==> src/rtl/snoop_pkg.sv <==
// Shared definitions for the snooping-coherence bus arbiter.
// Holds the default field widths, the sequencer state encoding, the
// {write, read} op encoding, and a helper that classifies an op as legal.
package snoop_pkg;

  localparam int TAG_W_DEF  = 12;
  localparam int DATA_W_DEF = 16;

  typedef enum logic [1:0] {
    IDLE   = 2'd0,
    ACTIVE = 2'd1,
    ACK    = 2'd2
  } state_e;

  // Op encoding as {write, read}; 2'b00 and 2'b11 are illegal.
  localparam logic [1:0] OP_WRITE = 2'b10;
  localparam logic [1:0] OP_READ  = 2'b01;

  function automatic logic op_legal(input logic [1:0] op);
    return (op == OP_WRITE) || (op == OP_READ);
  endfunction

endpackage

==> src/rtl/rr_arbiter.sv <==
// Combinational round-robin picker.
// Ports:
//   req_i     in  N_REQ           request vector
//   rr_ptr_i  in  clog2(N_REQ)    highest-priority index for this arbitration
//   grant_o   out clog2(N_REQ)    first set request at or after rr_ptr_i (wrapping)
//   any_req_o out 1               at least one request is set
module rr_arbiter #(
  parameter int N_REQ = 4
) (
  input  logic [N_REQ-1:0]         req_i,
  input  logic [$clog2(N_REQ)-1:0] rr_ptr_i,
  output logic [$clog2(N_REQ)-1:0] grant_o,
  output logic                     any_req_o
);

  localparam int             IDX_W = $clog2(N_REQ);
  localparam logic [IDX_W:0] N_L   = (IDX_W+1)'(N_REQ);

  logic [IDX_W:0]   sum_s;
  logic [IDX_W-1:0] idx_s;
  logic             found_s;

  // Walk the requesters starting at rr_ptr_i; the first set bit wins.
  always_comb begin
    grant_o = '0;
    found_s = 1'b0;
    sum_s   = '0;
    idx_s   = '0;
    for (int j = 0; j < N_REQ; j++) begin
      // rr_ptr_i < N_REQ, so one conditional subtract is enough to wrap.
      sum_s = {1'b0, rr_ptr_i} + (IDX_W+1)'(j);
      if (sum_s >= N_L) begin
        idx_s = IDX_W'(sum_s - N_L);
      end else begin
        idx_s = sum_s[IDX_W-1:0];
      end
      if (!found_s && req_i[idx_s]) begin
        found_s = 1'b1;
        grant_o = idx_s;
      end else begin
        found_s = found_s;
      end
    end
  end

  assign any_req_o = |req_i;

endmodule

==> src/rtl/snoop_bus_arbiter.sv <==
// Shared snoop-bus arbiter and transaction sequencer.
// Picks one of N_REQ requesters round-robin, drives its transaction onto the
// broadcast bus until bus_done or a timeout, then pulses req_ack to the owner.
// Ports:
//   clock, reset_n                  clock / async active-low reset
//   req_valid/write/read [N_REQ]    per-requester request and op
//   req_tag  [N_REQ*TAG_W]          flattened tags, requester i at [i*TAG_W +: TAG_W]
//   req_data [N_REQ*DATA_W]         flattened write data, same packing
//   req_ack  [N_REQ]                one-cycle completion pulse to the owner
//   req_err, req_rdata              status/read data qualified by req_ack
//   bus_valid/write/read/tag/data   broadcast transaction (bus_valid qualifies)
//   bus_owner                       index of the granted requester
//   bus_done, rsp_data              completion and read data from memory/snoop side
module snoop_bus_arbiter
  import snoop_pkg::*;
#(
  parameter int N_REQ   = 4,
  parameter int TAG_W   = TAG_W_DEF,
  parameter int DATA_W  = DATA_W_DEF,
  parameter int TIMEOUT = 15
) (
  input  logic                     clock,
  input  logic                     reset_n,
  input  logic [N_REQ-1:0]         req_valid,
  input  logic [N_REQ-1:0]         req_write,
  input  logic [N_REQ-1:0]         req_read,
  input  logic [N_REQ*TAG_W-1:0]   req_tag,
  input  logic [N_REQ*DATA_W-1:0]  req_data,
  output logic [N_REQ-1:0]         req_ack,
  output logic                     req_err,
  output logic [DATA_W-1:0]        req_rdata,
  output logic                     bus_valid,
  output logic                     bus_write,
  output logic                     bus_read,
  output logic [TAG_W-1:0]         bus_tag,
  output logic [DATA_W-1:0]        bus_data,
  output logic [$clog2(N_REQ)-1:0] bus_owner,
  input  logic                     bus_done,
  input  logic [DATA_W-1:0]        rsp_data
);

  localparam int               IDX_W    = $clog2(N_REQ);
  localparam int               CNT_W    = $clog2(TIMEOUT + 1);
  localparam logic [CNT_W-1:0] CNT_LAST = CNT_W'(TIMEOUT - 1);
  localparam logic [IDX_W-1:0] IDX_LAST = IDX_W'(N_REQ - 1);
  localparam logic [N_REQ-1:0] ACK_ONE  = N_REQ'(1);

  state_e              state_q,     state_d;
  logic [IDX_W-1:0]    rr_ptr_q,    rr_ptr_d;
  logic [IDX_W-1:0]    owner_q,     owner_d;
  logic                write_q,     write_d;
  logic                read_q,      read_d;
  logic [TAG_W-1:0]    tag_q,       tag_d;
  logic [DATA_W-1:0]   data_q,      data_d;
  logic [CNT_W-1:0]    cnt_q,       cnt_d;
  logic                bus_valid_q, bus_valid_d;
  logic [N_REQ-1:0]    ack_q,       ack_d;
  logic                err_q,       err_d;
  logic [DATA_W-1:0]   rdata_q,     rdata_d;

  logic [IDX_W-1:0]    grant_s;
  logic                any_req_s;
  logic                sel_write_s;
  logic                sel_read_s;
  logic [TAG_W-1:0]    sel_tag_s;
  logic [DATA_W-1:0]   sel_data_s;

  rr_arbiter #(
    .N_REQ (N_REQ)
  ) u_rr_arbiter (
    .req_i     (req_valid),
    .rr_ptr_i  (rr_ptr_q),
    .grant_o   (grant_s),
    .any_req_o (any_req_s)
  );

  // Mux the winning requester's op, tag and data out of the flattened buses.
  always_comb begin
    sel_write_s = 1'b0;
    sel_read_s  = 1'b0;
    sel_tag_s   = '0;
    sel_data_s  = '0;
    for (int i = 0; i < N_REQ; i++) begin
      if (grant_s == IDX_W'(i)) begin
        sel_write_s = req_write[i];
        sel_read_s  = req_read[i];
        sel_tag_s   = req_tag[i*TAG_W +: TAG_W];
        sel_data_s  = req_data[i*DATA_W +: DATA_W];
      end else begin
        sel_write_s = sel_write_s;
      end
    end
  end

  // Next-state logic for the sequencer and all of its registered outputs.
  always_comb begin
    state_d     = state_q;
    rr_ptr_d    = rr_ptr_q;
    owner_d     = owner_q;
    write_d     = write_q;
    read_d      = read_q;
    tag_d       = tag_q;
    data_d      = data_q;
    cnt_d       = cnt_q;
    bus_valid_d = bus_valid_q;
    ack_d       = '0;
    err_d       = err_q;
    rdata_d     = rdata_q;

    case (state_q)
      IDLE: begin
        bus_valid_d = 1'b0;
        if (any_req_s) begin
          owner_d = grant_s;
          write_d = sel_write_s;
          read_d  = sel_read_s;
          tag_d   = sel_tag_s;
          data_d  = sel_data_s;
          if (!op_legal({sel_write_s, sel_read_s})) begin
            // Illegal op never reaches the bus; ack with error right away.
            state_d = ACK;
            ack_d   = ACK_ONE << grant_s;
            err_d   = 1'b1;
            rdata_d = '0;
          end else begin
            state_d     = ACTIVE;
            bus_valid_d = 1'b1;
            cnt_d       = '0;
          end
        end else begin
          state_d = IDLE;
        end
      end

      ACTIVE: begin
        if (bus_done) begin
          state_d     = ACK;
          bus_valid_d = 1'b0;
          ack_d       = ACK_ONE << owner_q;
          err_d       = 1'b0;
          rdata_d     = read_q ? rsp_data : '0;
        end else if (cnt_q == CNT_LAST) begin
          // This was the TIMEOUT-th bus cycle without completion.
          state_d     = ACK;
          bus_valid_d = 1'b0;
          ack_d       = ACK_ONE << owner_q;
          err_d       = 1'b1;
          rdata_d     = '0;
        end else begin
          cnt_d       = cnt_q + CNT_W'(1);
          bus_valid_d = 1'b1;
        end
      end

      ACK: begin
        state_d     = IDLE;
        bus_valid_d = 1'b0;
        err_d       = 1'b0;
        rdata_d     = '0;
        // Just-served requester drops to lowest priority.
        rr_ptr_d    = (owner_q == IDX_LAST) ? '0 : owner_q + IDX_W'(1);
      end

      default: begin
        state_d     = IDLE;
        bus_valid_d = 1'b0;
        err_d       = 1'b0;
        rdata_d     = '0;
      end
    endcase
  end

  // State and output registers; reset drops any in-flight transaction.
  always_ff @(posedge clock or negedge reset_n) begin
    if (!reset_n) begin
      state_q     <= IDLE;
      rr_ptr_q    <= '0;
      owner_q     <= '0;
      write_q     <= 1'b0;
      read_q      <= 1'b0;
      tag_q       <= '0;
      data_q      <= '0;
      cnt_q       <= '0;
      bus_valid_q <= 1'b0;
      ack_q       <= '0;
      err_q       <= 1'b0;
      rdata_q     <= '0;
    end else begin
      state_q     <= state_d;
      rr_ptr_q    <= rr_ptr_d;
      owner_q     <= owner_d;
      write_q     <= write_d;
      read_q      <= read_d;
      tag_q       <= tag_d;
      data_q      <= data_d;
      cnt_q       <= cnt_d;
      bus_valid_q <= bus_valid_d;
      ack_q       <= ack_d;
      err_q       <= err_d;
      rdata_q     <= rdata_d;
    end
  end

  assign req_ack   = ack_q;
  assign req_err   = err_q;
  assign req_rdata = rdata_q;
  assign bus_valid = bus_valid_q;
  assign bus_write = write_q;
  assign bus_read  = read_q;
  assign bus_tag   = tag_q;
  assign bus_data  = data_q;
  assign bus_owner = owner_q;

endmodule

==> config.mk <==
export PLATFORM = asap7
export DESIGN_NAME = snoop_bus_arbiter
export DESIGN_NICKNAME = d
export VERILOG_FILES = /design/src/rtl/snoop_pkg.sv /design/src/rtl/rr_arbiter.sv /design/src/rtl/snoop_bus_arbiter.sv
export SDC_FILE = /design/constraint.sdc
export NUM_CORES = 1
export LEC_CHECK = 0
export BUFFER_PORTS_ARGS = -buffer_cell BUFx3_ASAP7_75t_R
export CORE_MARGIN = 1
export CORE_UTILIZATION = 40
export CORNER = TC
export DETAILED_ROUTE_END_ITERATION = 6
export GPL_ROUTABILITY_DRIVEN = 0
export HOLD_SLACK_MARGIN = 15.0
export PLACE_DENSITY_LB_ADDON = 0.3
export SLEW_MARGIN = 20
export SYNTH_ARGS = -nofsm -noshare
export SYNTH_HDL_FRONTEND = slang
export SYNTH_SLANG_ARGS = --single-unit
==> constraint.sdc <==
# times in ps, capacitances in fF
create_clock -name clock -period 560 [get_ports clock]
set_clock_uncertainty 20 [all_clocks]
set_input_delay 168 -clock clock [delete_from_list [all_inputs] [get_ports clock]]
set_output_delay 168 -clock clock [all_outputs]
set_load 1 [all_outputs]
# Word-level counts from Yosys, hierarchy flattened
# Cells that the tools add are included.
[word_totals]
register_bits = 62
output_inout_bits = 54
in_bits = 143
wordCells = 127
[op_classes]
n_shift = 2
eq_ne = 15
add_sub_neg = 9
n_mux = 67
n_lt_le_gt_ge = 8
n_reduce_logical = 14
[op_table]
columns = ["operator", "count"]
rows = [
  ["16-bit two-way mux", 9],
  ["12-bit two-way mux", 4],
  ["4-bit two-way mux", 8],
  ["16-bit case mux with 2 select lines", 1],
  ["2-bit two-way mux", 13],
  ["1-bit two-way mux", 23],
  ["4-bit case mux with 2 select lines", 2],
  ["2-bit by 3-bit < comparator with 1-bit output, second input constant", 4],
  ["2-bit equality test, second input constant", 5],
  ["2-bit inequality test, second input constant", 5],
  ["3-bit greater-or-equal comparator, second input constant", 3],
  ["1-bit binary-select mux with 2-bit select", 4],
  ["1-bit by 2-bit << shifter with 4-bit output, first input constant", 2],
  ["2-bit by 1-bit subtractor with 2-bit output, second input constant", 4],
  ["2-bit by 2-bit adder with 3-bit output, second input constant", 2],
  ["2-bit by 1-bit equality test with 1-bit output, second input constant", 3],
  ["5-bit AND reduction", 1],
  ["4-bit by 1-bit adder with 4-bit output, second input constant", 1],
  ["4-bit equality test, second input constant", 1],
  ["2-bit logical NOT", 2],
  ["1-bit case mux with 2 select lines", 2],
  ["2-bit case mux with 2 select lines", 1],
  ["4-bit OR reduction", 1],
  ["2-bit by 1-bit adder with 3-bit output, second input constant", 1],
  ["other kinds (9)", 13],
]

# Logic depth before layout (Yosys ltp)
# Gate-level depths: netlist (run 1).
[logic_depth]
ltp_word = 24
ltp_mapped = 10
ltp_nobuf = 7

# Hierarchy
# Synthesis (run 1) repeated with hierarchy kept, for this count alone.
[unflattened]
hier_cells = 432
area_unflattened_um2 = 55.783
[by_module_without_submodules]
columns = ["mod", "area_each_um2", "cells_per_inst", "n_inst"]
rows = [
  ["snoop_bus_arbiter", 54.398, 417, 1],
  ["rr_arbiter", 1.385, 15, 1],
]

# Worst setup path after synthesis (run 1)
# OpenSTA, ideal clock, no wires.
[synth_timing]
kind = "in2reg"
start = "in req_valid[3]"
end = "reg rdata_q[10] (netlist: req_rdata[10])"
stages = 10
path_slack_ps = 87.9
arrival_ps = 433.2
required_ps = 521.1
path_cell_list = "BUFx2 -> NOR2x1 -> AO21x1 -> OA211x2 -> BUFx2 -> AOI221x1 -> AO221x1 -> AND3x2 -> BUFx6f -> AO22x2"
[synth_between]
elab_chain_cells = 21
elab_cells_between_ends = 40
[synth_rtl]
columns = ["item", "line", "text"]
rows = [
  ["start, declared", "snoop_bus_arbiter.sv:24", "input logic [N_REQ-1:0] req_valid,"],
  ["1-bit binary-select mux with 2-bit select", "rr_arbiter.sv:37", "if (!found_s && req_i[idx_s]) begin"],
  ["1-bit two-way mux (not written as such)", "rr_arbiter.sv:37", ""],
  ["1-bit two-way mux", "rr_arbiter.sv:37", ""],
  ["1-bit logical NOT", "rr_arbiter.sv:37", ""],
  ["1-bit logical AND", "rr_arbiter.sv:37", ""],
  ["1-bit two-way mux", "rr_arbiter.sv:37", ""],
  ["1-bit logical NOT", "rr_arbiter.sv:37", ""],
  ["1-bit logical AND", "rr_arbiter.sv:37", ""],
  ["(+2 left out)", "n/a", ""],
  ["1-bit logical AND", "rr_arbiter.sv:37", ""],
  ["2-bit two-way mux", "rr_arbiter.sv:37", ""],
  ["2-bit logical NOT", "snoop_bus_arbiter.sv:84", "if (grant_s == IDX_W'(i)) begin"],
  ["1-bit two-way mux (4 in series)", "snoop_bus_arbiter.sv:84", ""],
  ["2-bit equality test or 2-bit by 1-bit equality test with 1-bit output (tied branches)", "snoop_pkg.sv:20", "return (op == OP_WRITE) || (op == OP_READ);"],
  ["1-bit logical OR", "snoop_pkg.sv:20", ""],
  ["2-bit inequality test (no line)", "n/a", ""],
  ["3-bit AND reduction (no line) (*)", "n/a", ""],
  ["end signal, assigned", "snoop_bus_arbiter.sv:200", "rdata_q <= rdata_d;"],
  ["end, declared", "snoop_bus_arbiter.sv:59", "logic [DATA_W-1:0] rdata_q, rdata_d;"],
]
# Every way passes the cells marked *; elsewhere a longest branch is shown, timed or not. The select of a mux whose other input is x is not followed.
# A chain may end at the register's enable or synchronous reset.

# Final worst setup path (run 1)
[layout_timing]
start = "in req_valid[0]"
end = "reg rdata_q[10] (netlist: req_rdata[10])"
# The elaborated chain is that of the path after synthesis.

==> impl_metrics.json, run 1 <==
{
  "ant_nets": 0,
  "m3WireLength_um": 708,
  "grt_pass1_vias": 4853,
  "drive_above_1_share_pct": 52.0,
  "io_pins": 197,
  "pwr_density_cell_mw_per_mm2": 10300,
  "insertion_delay_ps": 63,
  "r2r_cells": 7,
  "synth_cells": 411,
  "grt_usage_pct": 9.80,
  "numCtsBuffers": 9,
  "reg2reg_to": "req_rdata[10]",
  "totalWireLength_mm": 1.55,
  "grt_pass1_wl_mm": 2.40,
  "place_ws_ps": 65.7,
  "layout_common_cells": "199 x BUFx3, 62 x DFFASRHQNx1, 62 x TIEHIx1",
  "worst_ep_required_time_ps": 595,
  "yosysSeqAreaShare_pct": 41.3,
  "cts_root_buf": "BUFx4",
  "core_area_um2": 138,
  "crit_fanout": 16,
  "drc": 0,
  "dp.cells": 726,
  "final_common_cell": "BUFx3",
  "cts_max_level": 3,
  "grt_max_degree": 63,
  "relSlewSlack_pct": 27.7,
  "first_pass_iters": 4,
  "period_needed_ps": 431,
  "cts_tree": "done",
  "p_leak_nw": 59.7,
  "synth_async_sr_flop_share_pct": 100,
  "critPathLaunchType": "input pin",
  "routed.top_layer": "M5",
  "dp_hpwl_mm": 1.21,
  "cts_setup_buffers": 0,
  "maxSlewViolCount": 0,
  "post_drt_via_cell_ratio": 6.75,
  "drv_cap": 0,
  "worstSetupPathType": "in -> reg",
  "gr-total-overflow": 0,
  "fillers": 776,
  "num_vias": 5005,
  "syn_avg_cell_area_um2": 0.138,
  "fin_nets": 794,
  "die-area_um2": 194,
  "cp-endpoint": "req_rdata[10]",
  "outcome": "complete, no violations",
  "die_w_um": 13.9,
  "ctsHoldBuffers": 0,
  "ys_types": 34,
  "finalNonFillerCells": 742,
  "vdd_drop_max_mv": 3.24,
  "cp-end-kind": "register",
  "period_share_pct": 77.0,
  "worst_pin_slew_ps": 231,
  "num_rows": 43,
  "critical_path.startpoint": "req_valid[0]",
  "antenna_cells": 0,
  "clock_path_buffers": 2,
  "cts_resized": 0,
  "finalSetupViolCount": 0,
  "start_util_pct": 41.2,
  "cp_data_arrival_time_ps": 466,
  "hp-class": "reg -> reg",
  "area_delta_synth_final_pct": 38.2,
  "cts_sinks": 62,
  "r2r_start": "rr_ptr_q[1]",
  "io_buffers": 196,
  "syn_area_um2": 56.9,
  "wl_m4_um": 186,
  "die_h_um": 13.9,
  "synth_seq_cells": 62,
  "wl_per_cell_um": 2.09,
  "postLayoutSetupSlackWorst_ps": 129,
  "ff2ff_setup_slack_ps": 137,
  "wl_m2_um": 522,
  "ys_warn_count": 1,
  "max_freq_ghz": 2.32,
  "clk_pin_slew_ps": 23,
  "first_iter_violations": 92,
  "fin_tns_setup_ps": 0,
  "ys.flop_type": "DFFASRHQNx1",
  "rsz0062_at_grt": "false",
  "hold_viol": 0
}
==> metrics by stage <==
step / hold slack, ps / util, % / power [W] / cell area (µm²)
floorplan: 49.0 / - / 0.000600 / 59.6
global placement: 50.8 / 55.7 / 0.000705 / 76.8
finish: 49.6 / 57.0 / 0.000810 / 78.6
detailed placement: 50.6 / 55.7 / 0.000711 / 76.8
CTS: 50.2 / 57.0 / 0.000814 / 78.6
global route: 51.7 / 57.0 / 0.000843 / 78.6
==> logic make-up (layout without fill, tap and decap cells) <==
kind of cell	count (synthesis)	after routing	share of synthesized area, %
buf+inv	94	278	9.74
flops	62	62	41.3
other cells	1	62	0.0769
xor+xnor	1	1	0.282
compound gates	151	151	32.4
simple gates	102	102	16.2
==> critical path, cell delays in order <==
cell and delay, ps:
BUFx3 23, NOR2x1 19, AO21x1 24, OA211x2 51, AO221x1 43, OR5x1 58
AND3x2 40, AO22x2 33
==> cells in the mapped netlist, drive strengths merged (2+ instances only) <==
master | number | area (µm²)
AND2 | 39 | 3.47
AND3 | 4 | 0.365
AND4 | 3 | 0.306
AO21 | 44 | 3.85
AO22 | 16 | 2.25
AO221 | 5 | 0.729
AO222 | 28 | 4.90
AO32 | 5 | 0.583
AOI21 | 4 | 0.467
AOI221 | 3 | 0.612
BUF | 32 | 2.78
DFFASRHQN | 62 | 23.5
INV | 62 | 2.76
NAND2 | 37 | 3.24
NAND3 | 2 | 0.321
NOR2 | 7 | 0.612
OA21 | 35 | 3.57
OA211 | 3 | 0.350
OAI21 | 5 | 0.583
OR2 | 3 | 0.262
OR3 | 5 | 0.437
==> final cells by class <==
type                            count  area (µm²)  share of cell area (%)
Clock inverter                      5       0.481                   0.612
Multi-Input combinational cell    254        27.8                    35.4
Sequential cell                    62        23.5                    29.9
Timing Repair Buffer              200        17.6                    22.3
Tie cell                           62        2.71                    3.45
Tap cell                           86        2.51                    3.19
Clock buffer                       11        1.33                    1.69
Inverter                           62        2.76                    3.50
==> flip-flops by register name (all words and copies together) (netlist names) <==
name,count
state_q,2
req_err,1
rr_ptr_q,2
req_ack,4
bus_write,1
bus_tag,12
bus_owner,2
cnt_q,4
bus_read,1
bus_valid,1
bus_data,16
req_rdata,16
==> layer usage <==
metal	vias up	global-route usage (%)
M5	0	5.69
M2	2628	20.6
M4	119	4.14
M1	1864	-
M6	0	0
M7	-	0
M3	394	18.2
==> worst min path at each step <==
stage	start	endpoint	slack, ps	depth (start not counted)
finish	bus_data[13]	bus_data[13]	50	2
global route	bus_tag[2]	bus_tag[2]	52	2
CTS	bus_data[13]	bus_data[13]	50	2
detailed placement	bus_tag[11]	bus_tag[11]	51	2
global placement	bus_data[0]	bus_data[0]	51	2
floorplan	bus_data[0]	bus_data[0]	49	2
==> where the power goes <==
group / leakage [nW] / switching [W] / internal (W) / total [W]
clock network: 2.28 / 0.0000549 / 0.0000488 / 0.000104
logic: 47.0 / 0.000207 / 0.000254 / 0.000461
registers: 10.4 / 0.0000478 / 0.000198 / 0.000246
Note: power is estimated with default switching activity, not from simulation.
==> inputs of run 2 (changes only) <==
--- a/config.mk
+++ b/config.mk
@@ -5,6 +5,7 @@
 export SDC_FILE = /design/constraint.sdc
 export NUM_CORES = 1
 export LEC_CHECK = 0
+export ABC_AREA = 1
 export BUFFER_PORTS_ARGS = -buffer_cell BUFx3_ASAP7_75t_R
 export CORE_MARGIN = 1
 export CORE_UTILIZATION = 40
==> constraint.sdc (replaced) <==
# times in ps, capacitances in fF
create_clock -name clock -period 386 [get_ports clock]
set_clock_uncertainty 20 [all_clocks]
set_input_delay 115.8 -clock clock [delete_from_list [all_inputs] [get_ports clock]]
set_output_delay 115.8 -clock clock [all_outputs]
set_load 1 [all_outputs]
==> run 2 against run 1 <==
The flow now finishes with violations (setup timing); register-to-register slack got worse by 200 ps; count of clock-buffer cells in the layout increased by 4; sequential share of layout area decreased by 3.5 points; critical path depth increased by 6; setup slack got worse by 190 ps; area after synthesis increased by 3.9%; final cell count increased by 14%; die area increased by 3.3%; non-clock buffer count increased by 53; wire length increased by 1.5%; critical path type is now reg -> reg; highest routed layer unchanged.
==> impl_metrics.json, run 2 <==
{
  "outcome": "finished, violations left",
  "violations": "setup timing",
  "yosysMostFrequentCell": "INVx1",
  "wl_per_cell_um": 1.86,
  "dp_hpwl_mm": 1.23,
  "rsz0062_at_grt": "true",
  "cp_data_arrival_time_ps": 475,
  "synth_cells": 448,
  "numCtsBuffers": 9,
  "start_util_pct": 41.1,
  "first_pass_iters": 4,
  "r2r_cells": 14,
  "syn_avg_cell_area_um2": 0.132,
  "cts_sinks": 62,
  "cp-end-kind": "register",
  "grt_pass1_wl_mm": 2.40,
  "cts_root_buf": "BUFx4",
  "post_drt_via_cell_ratio": 6.18,
  "io_pins": 197,
  "first_iter_violations": 86,
  "period_share_pct": 117,
  "cts_tree": "done",
  "ys_warn_count": 1,
  "cp_slowest_cell": "DFFASRHQNx1",
  "ff2ff_setup_slack_ps": -64,
  "clk_pin_slew_ps": 20,
  "area_delta_synth_final_pct": 50.9,
  "synthTopCellsByCount": "80 x INVx1, 62 x DFFASRHQNx1, 61 x AO21x1",
  "place_ws_ps": -103,
  "worst_ep_required_time_ps": 411,
  "seq_area_um2": 23.5,
  "worstSetupPathType": "reg -> reg",
  "die_w_um": 14.2,
  "final_common_cell": "BUFx3",
  "cts_max_level": 3,
  "crit_fanout": 7,
  "num_vias": 5228,
  "crit_family": "compound AO/OA/AOI/OAI gates",
  "drv_cap": 0,
  "grt_max_degree": 63,
  "layout_common_cells": "235 x BUFx3, 74 x INVx1, 62 x DFFASRHQNx1, 62 x TIEHIx1, 61 x AO21x1",
  "grt_pass1_vias": 5248,
  "ant_nets": 0,
  "critical_path.startpoint": "rr_ptr_q[0]",
  "drc": 0,
  "yosys.area.top_type": "DFFASRHQNx1",
  "clock_path_buffers": 2,
  "maxSlewViolCount": 0,
  "core_area_um2": 144,
  "fillers": 788,
  "period_needed_ps": 450,
  "ctsHoldBuffers": 0,
  "r2r_start": "rr_ptr_q[0]",
  "ys.flop_type": "DFFASRHQNx1",
  "ys_types": 27,
  "num_rows": 44,
  "die-area_um2": 200,
  "wl_m2_um": 513,
  "antenna_cells": 0,
  "synthTopCellsByArea": "DFFASRHQNx1 40%, AO21x1 9.0%, AO22x1 7.8%",
  "hp-class": "reg -> reg",
  "hold_viol": 0,
  "path_depth": 14,
  "synth_seq_cells": 62,
  "critPathLaunchType": "register",
  "max_freq_ghz": 2.22,
  "netlist.area_leader.share_pct": 39.8,
  "reg2reg_to": "cnt_q[2]",
  "die_h_um": 14.2,
  "m3WireLength_um": 721,
  "yosysSeqAreaShare_pct": 39.8,
  "cp-endpoint": "cnt_q[2]",
  "drive_above_1_share_pct": 47.9,
  "finalSetupViolCount": 58,
  "worst_pin_slew_ps": 219,
  "min-delay-start": "req_rdata[5]",
  "insertion_delay_ps": 61,
  "postLayoutSetupSlackWorst_ps": -64.1,
  "totalWireLength_mm": 1.58,
  "grt_usage_pct": 9.42,
  "cp_common_cell": "AOI21x1",
  "path_cells": "BUFx6f -> AND2x4 -> OAI21x1 -> NAND2x1 -> INVx1 -> AOI21x1 -> AOI21x1 -> NAND3x1 -> NAND2x1 -> NOR2x2 -> XOR2x2 -> AOI21x1 -> BUFx6f -> OAI21x1",
  "syn_area_um2": 59.1,
  "synth_async_sr_flop_share_pct": 100,
  "gr-total-overflow": 0,
  "relSlewSlack_pct": 31.7,
  "slowest_delay_ps": 79,
  "fin_nets": 896,
  "wl_m4_um": 225,
  "path_buf_inv": 3,
  "io_buffers": 196,
  "multi_input_area_um2": 31.6
}
-- run 2: cell types whose count changed after synthesis, moves of 9 or more --
| cell | change |
|---|---|
| AND2x2 | -33 |
| OAI21x1 | +31 |
| AO22x1 | +29 |
| AO222x2 | -28 |
| NOR2x1 | +28 |
| OA21x2 | -27 |
| INVx1 | +21 |
| OA22x2 | +20 |
| AO21x1 | +17 |
| AO22x2 | -10 |
| NAND2x1 | +9 |
-- run 2: cell type report --
class,instances,area share (%)
clock buffers,15,2.16
well taps,88,2.88
tie cells,62,3.04
multi-input cells,283,35.4
clock inverters,1,0.0981
flip-flops and latches,62,26.3
repair buffers,253,25.9
inverters,82,4.23
-- run 2: per-stage QoR --
step | hold WS (ps) | util, % | instance area, µm² | std cells | setup TNS [ps]
after global routing | 36.8 | 62.1 | 89.2 | 846 | -3806
after detailed placement | 36.9 | 58.4 | 84.0 | 811 | -4549
final | 36.2 | 62.1 | 89.2 | 846 | -2951
after floorplan | 34.9 | - | 62.5 | 509 | -2312
after global placement | 36.3 | 58.4 | 84.0 | 811 | -4260
after CTS | 36.4 | 60.7 | 87.2 | 837 | -2793
-- run 2: timing repair --
action | 4_1_cts | 5_1_grt
cloned | 2 | 6
resized for setup | 7 | 54
endpoints found under the setup margin | 57 | 58
pin swaps | 3 | 43
setup buffers | 8 | 3
-- run 2: worst min-delay path by stage --
| stage | endpoint | cells after the start |
|---|---|---|
| finish | req_rdata[5] | 1 |
| CTS | req_rdata[5] | 1 |
| floorplan | req_rdata[0] | 1 |
| global placement | req_rdata[2] | 1 |
| detailed placement | req_rdata[5] | 1 |
| global route | req_rdata[5] | 1 |
-- run 2: cells by family after synthesis --
| kind of cell | Yosys count | share of synthesized area [%] |
|---|---|---|
| AO/OA/AOI/OAI | 170 | 32.2 |
| flip-flops | 62 | 39.8 |
| buffers and inverters | 103 | 9.20 |
| other | 1 | 0.0740 |
| AND/OR/NAND/NOR | 109 | 17.9 |
| XOR/XNOR | 3 | 0.814 |
-- run 2: worst register-to-register path, stage by stage, from the launching register on --
cell and delay, ps:
DFFASRHQNx1 79, BUFx6f 34, AND2x4 24, OAI21x1 30, NAND2x1 22, INVx1 15, AOI21x1 12, AOI21x1 33
NAND3x1 17, NAND2x1 20, NOR2x2 18, XOR2x2 39, AOI21x1 28, BUFx6f 30, OAI21x1 12
-- run 2: layer usage --
layer	vias up	part of all wire [%]	global-route usage, %
M7	-	0	0
M3	364	46	17.9
M5	0	7.4	4.41
M6	0	0	0
M1	2036	-	-
M2	2708	33	18.7
M4	120	14	5.64
Power of run 2 is left out: the tool's default activity adds up to more than one toggle a clock period on the data nets, which glitch-free logic cannot reach.
==> inputs of run 3 (changes only) <==
--- a/config.mk
+++ b/config.mk
@@ -7,8 +7,9 @@
 export LEC_CHECK = 0
 export ABC_AREA = 1
 export BUFFER_PORTS_ARGS = -buffer_cell BUFx3_ASAP7_75t_R
+export CAP_MARGIN = 10
 export CORE_MARGIN = 1
-export CORE_UTILIZATION = 40
+export CORE_UTILIZATION = 45
 export CORNER = TC
 export DETAILED_ROUTE_END_ITERATION = 6
 export GPL_ROUTABILITY_DRIVEN = 0
==> constraint.sdc (replaced) <==
# times in ps, capacitances in fF
create_clock -name clock -period 386 [get_ports clock]
set_clock_uncertainty 20 [all_clocks]
set_input_delay 57.9 -clock clock [delete_from_list [all_inputs] [get_ports clock]]
set_output_delay 57.9 -clock clock [all_outputs]
set_load 1 [all_outputs]
==> run 3 against run 2 <==
Non-clock buffer count up 79; sequential share of layout area down 1.5 points; design area up 5.9%; first-iteration DRC count up 2.3%; count of clock-buffer cells in the layout down 2; flip-flop and latch count unchanged; the flow still finishes with violations (setup timing); highest routed layer unchanged; via count up 9.0%; die area down 9.6%.
==> impl_metrics.json, run 3 (synthesis gave the netlist of run 2 again) <==
{
  "dp_hpwl_mm": 1.23,
  "slowest_delay_ps": 81,
  "numCtsBuffers": 9,
  "cp-endpoint": "req_rdata[12]",
  "grt_usage_pct": 11.4,
  "postLayoutSetupSlackWorst_ps": -71.4,
  "die-area_um2": 181,
  "core_area_um2": 129,
  "fin_nets": 975,
  "critical_path.startpoint": "rr_ptr_q[0]",
  "antenna_cells": 0,
  "worst_ep_required_time_ps": 409,
  "maxSlewViolCount": 0,
  "cts_max_level": 3,
  "outcome": "finished, violations left",
  "die_h_um": 13.5,
  "cts_tree": "done",
  "period_share_pct": 118,
  "hp-class": "in -> async",
  "first_iter_violations": 88,
  "grt_max_degree": 63,
  "io_buffers": 196,
  "num_rows": 42,
  "area_delta_synth_final_pct": 59.8,
  "cp_common_cell": "OAI21x1",
  "final_common_cell": "BUFx3",
  "r2r_start": "rr_ptr_q[0]",
  "r2r_cells": 15,
  "gr-total-overflow": 0,
  "insertion_delay_ps": 61,
  "rsz0062_at_grt": "true",
  "layout_common_cells": "236 x BUFx3, 79 x INVx1, 76 x BUFx2",
  "hold_viol": 0,
  "crit_fanout": 8,
  "cp_slowest_cell": "DFFASRHQNx1",
  "dp.cells": 811,
  "ff2ff_setup_slack_ps": -71,
  "die_w_um": 13.5,
  "totalWireLength_mm": 1.70,
  "crit_family": "simple AND/OR/NAND/NOR gates",
  "start_util_pct": 45.7,
  "io_pins": 197,
  "first_pass_iters": 4,
  "critPathLaunchType": "register",
  "path_cells": "XNOR2x2 -> INVx4 -> NAND2x2 -> BUFx3 -> NAND2x2 -> OAI21x1 -> OAI21x1 -> NAND3x1 -> NAND2x1 -> NOR2x2 -> AND2x4 -> OAI21x1 -> AOI21x1 -> BUFx6f -> OAI21x1",
  "relSlewSlack_pct": 34.6,
  "path_depth": 15,
  "finalNonFillerCells": 921,
  "finalSetupViolCount": 58,
  "drive_above_1_share_pct": 50.2,
  "cts_sinks": 62,
  "reg2reg_to": "req_rdata[12]",
  "grt_pass1_wl_mm": 2.64,
  "drc": 0,
  "worst_pin_slew_ps": 209,
  "clock_path_buffers": 2,
  "cts_root_buf": "BUFx4",
  "wl_per_cell_um": 1.85,
  "post_drt_via_cell_ratio": 6.19,
  "clk_pin_slew_ps": 22,
  "grt_pass1_vias": 5746,
  "drv_cap": 0,
  "ant_nets": 0,
  "period_needed_ps": 457,
  "num_vias": 5699,
  "path_buf_inv": 3,
  "cp_data_arrival_time_ps": 480,
  "cp-end-kind": "register",
  "worstSetupPathType": "reg -> reg",
  "violations": "setup timing",
  "max_freq_ghz": 2.19
}
## run 3: cell types whose count changed in the layout (fill, tap and decap cells not counted), sizes merged
| cell | change |
|---|---|
| AOI21 | +1 |
| BUF | +77 |
| INV | +2 |
| NOR2 | -1 |
## run 3: final cells by class
cell class | instances | area [µm²]
fill | 635 | 34.8
multi-input combinational | 283 | 31.1
timing repair buffer | 332 | 29.1
sequential | 62 | 23.5
inverter | 82 | 3.67
tie | 62 | 2.71
tap | 84 | 2.45
clock buffer | 13 | 1.57
clock inverter | 3 | 0.292
## run 3: routing by layer
metal	up-vias	GRT usage (%)	wire, µm
M6	0	0	0
M3	411	24.2	852
M1	2196	-	-
M4	125	5.01	209
M2	2967	22.5	532
M5	0	4.15	107
M7	-	0	0
## run 3: how the worst min path moves through the flow
stage | slack [ps] | startpoint | to | depth (start not counted)
final | 12 | reset_n | req_rdata[11] | 2
after detailed placement | 36 | req_rdata[10] | req_rdata[10] | 1
after floorplan | 17 | reset_n | bus_data[0] | 0
after CTS | 15 | req_data[35] | bus_data[3] | 3
after global placement | 36 | req_rdata[3] | req_rdata[3] | 1
after global routing | 15 | reset_n | req_rdata[11] | 2
## run 3: repair_timing
action / CTS / global route
hold endpoints to repair: 100 / 7
hold buffers: 68 / 7
cloned: 9 / 1
setup buffers: 9 / 3
pin swaps: 12 / 17
gates resized for setup: 46 / 6
setup endpoints to repair: 58 / 58
## run 3: stage by stage
| stage | utilization, % | instance area, µm² | setup WS, ps | TNS, ps | hold WS, ps |
|---|---|---|---|---|---|
| 3_3_place_gp | 65.0 | 83.9 | -68.1 | -3081 | 36.1 |
| 4_1_cts | 72.3 | 93.4 | -63.9 | -2848 | 15.2 |
| 3_5_place_dp | 65.0 | 83.9 | -81.5 | -3582 | 36.5 |
| 2_1_floorplan | - | 62.2 | -72.3 | -2084 | 16.7 |
| 6_report | 73.1 | 94.4 | -71.4 | -3230 | 11.8 |
| 5_1_grt | 73.1 | 94.4 | -80.4 | -3778 | 15.4 |
Power of run 3 is left out for the same reason.
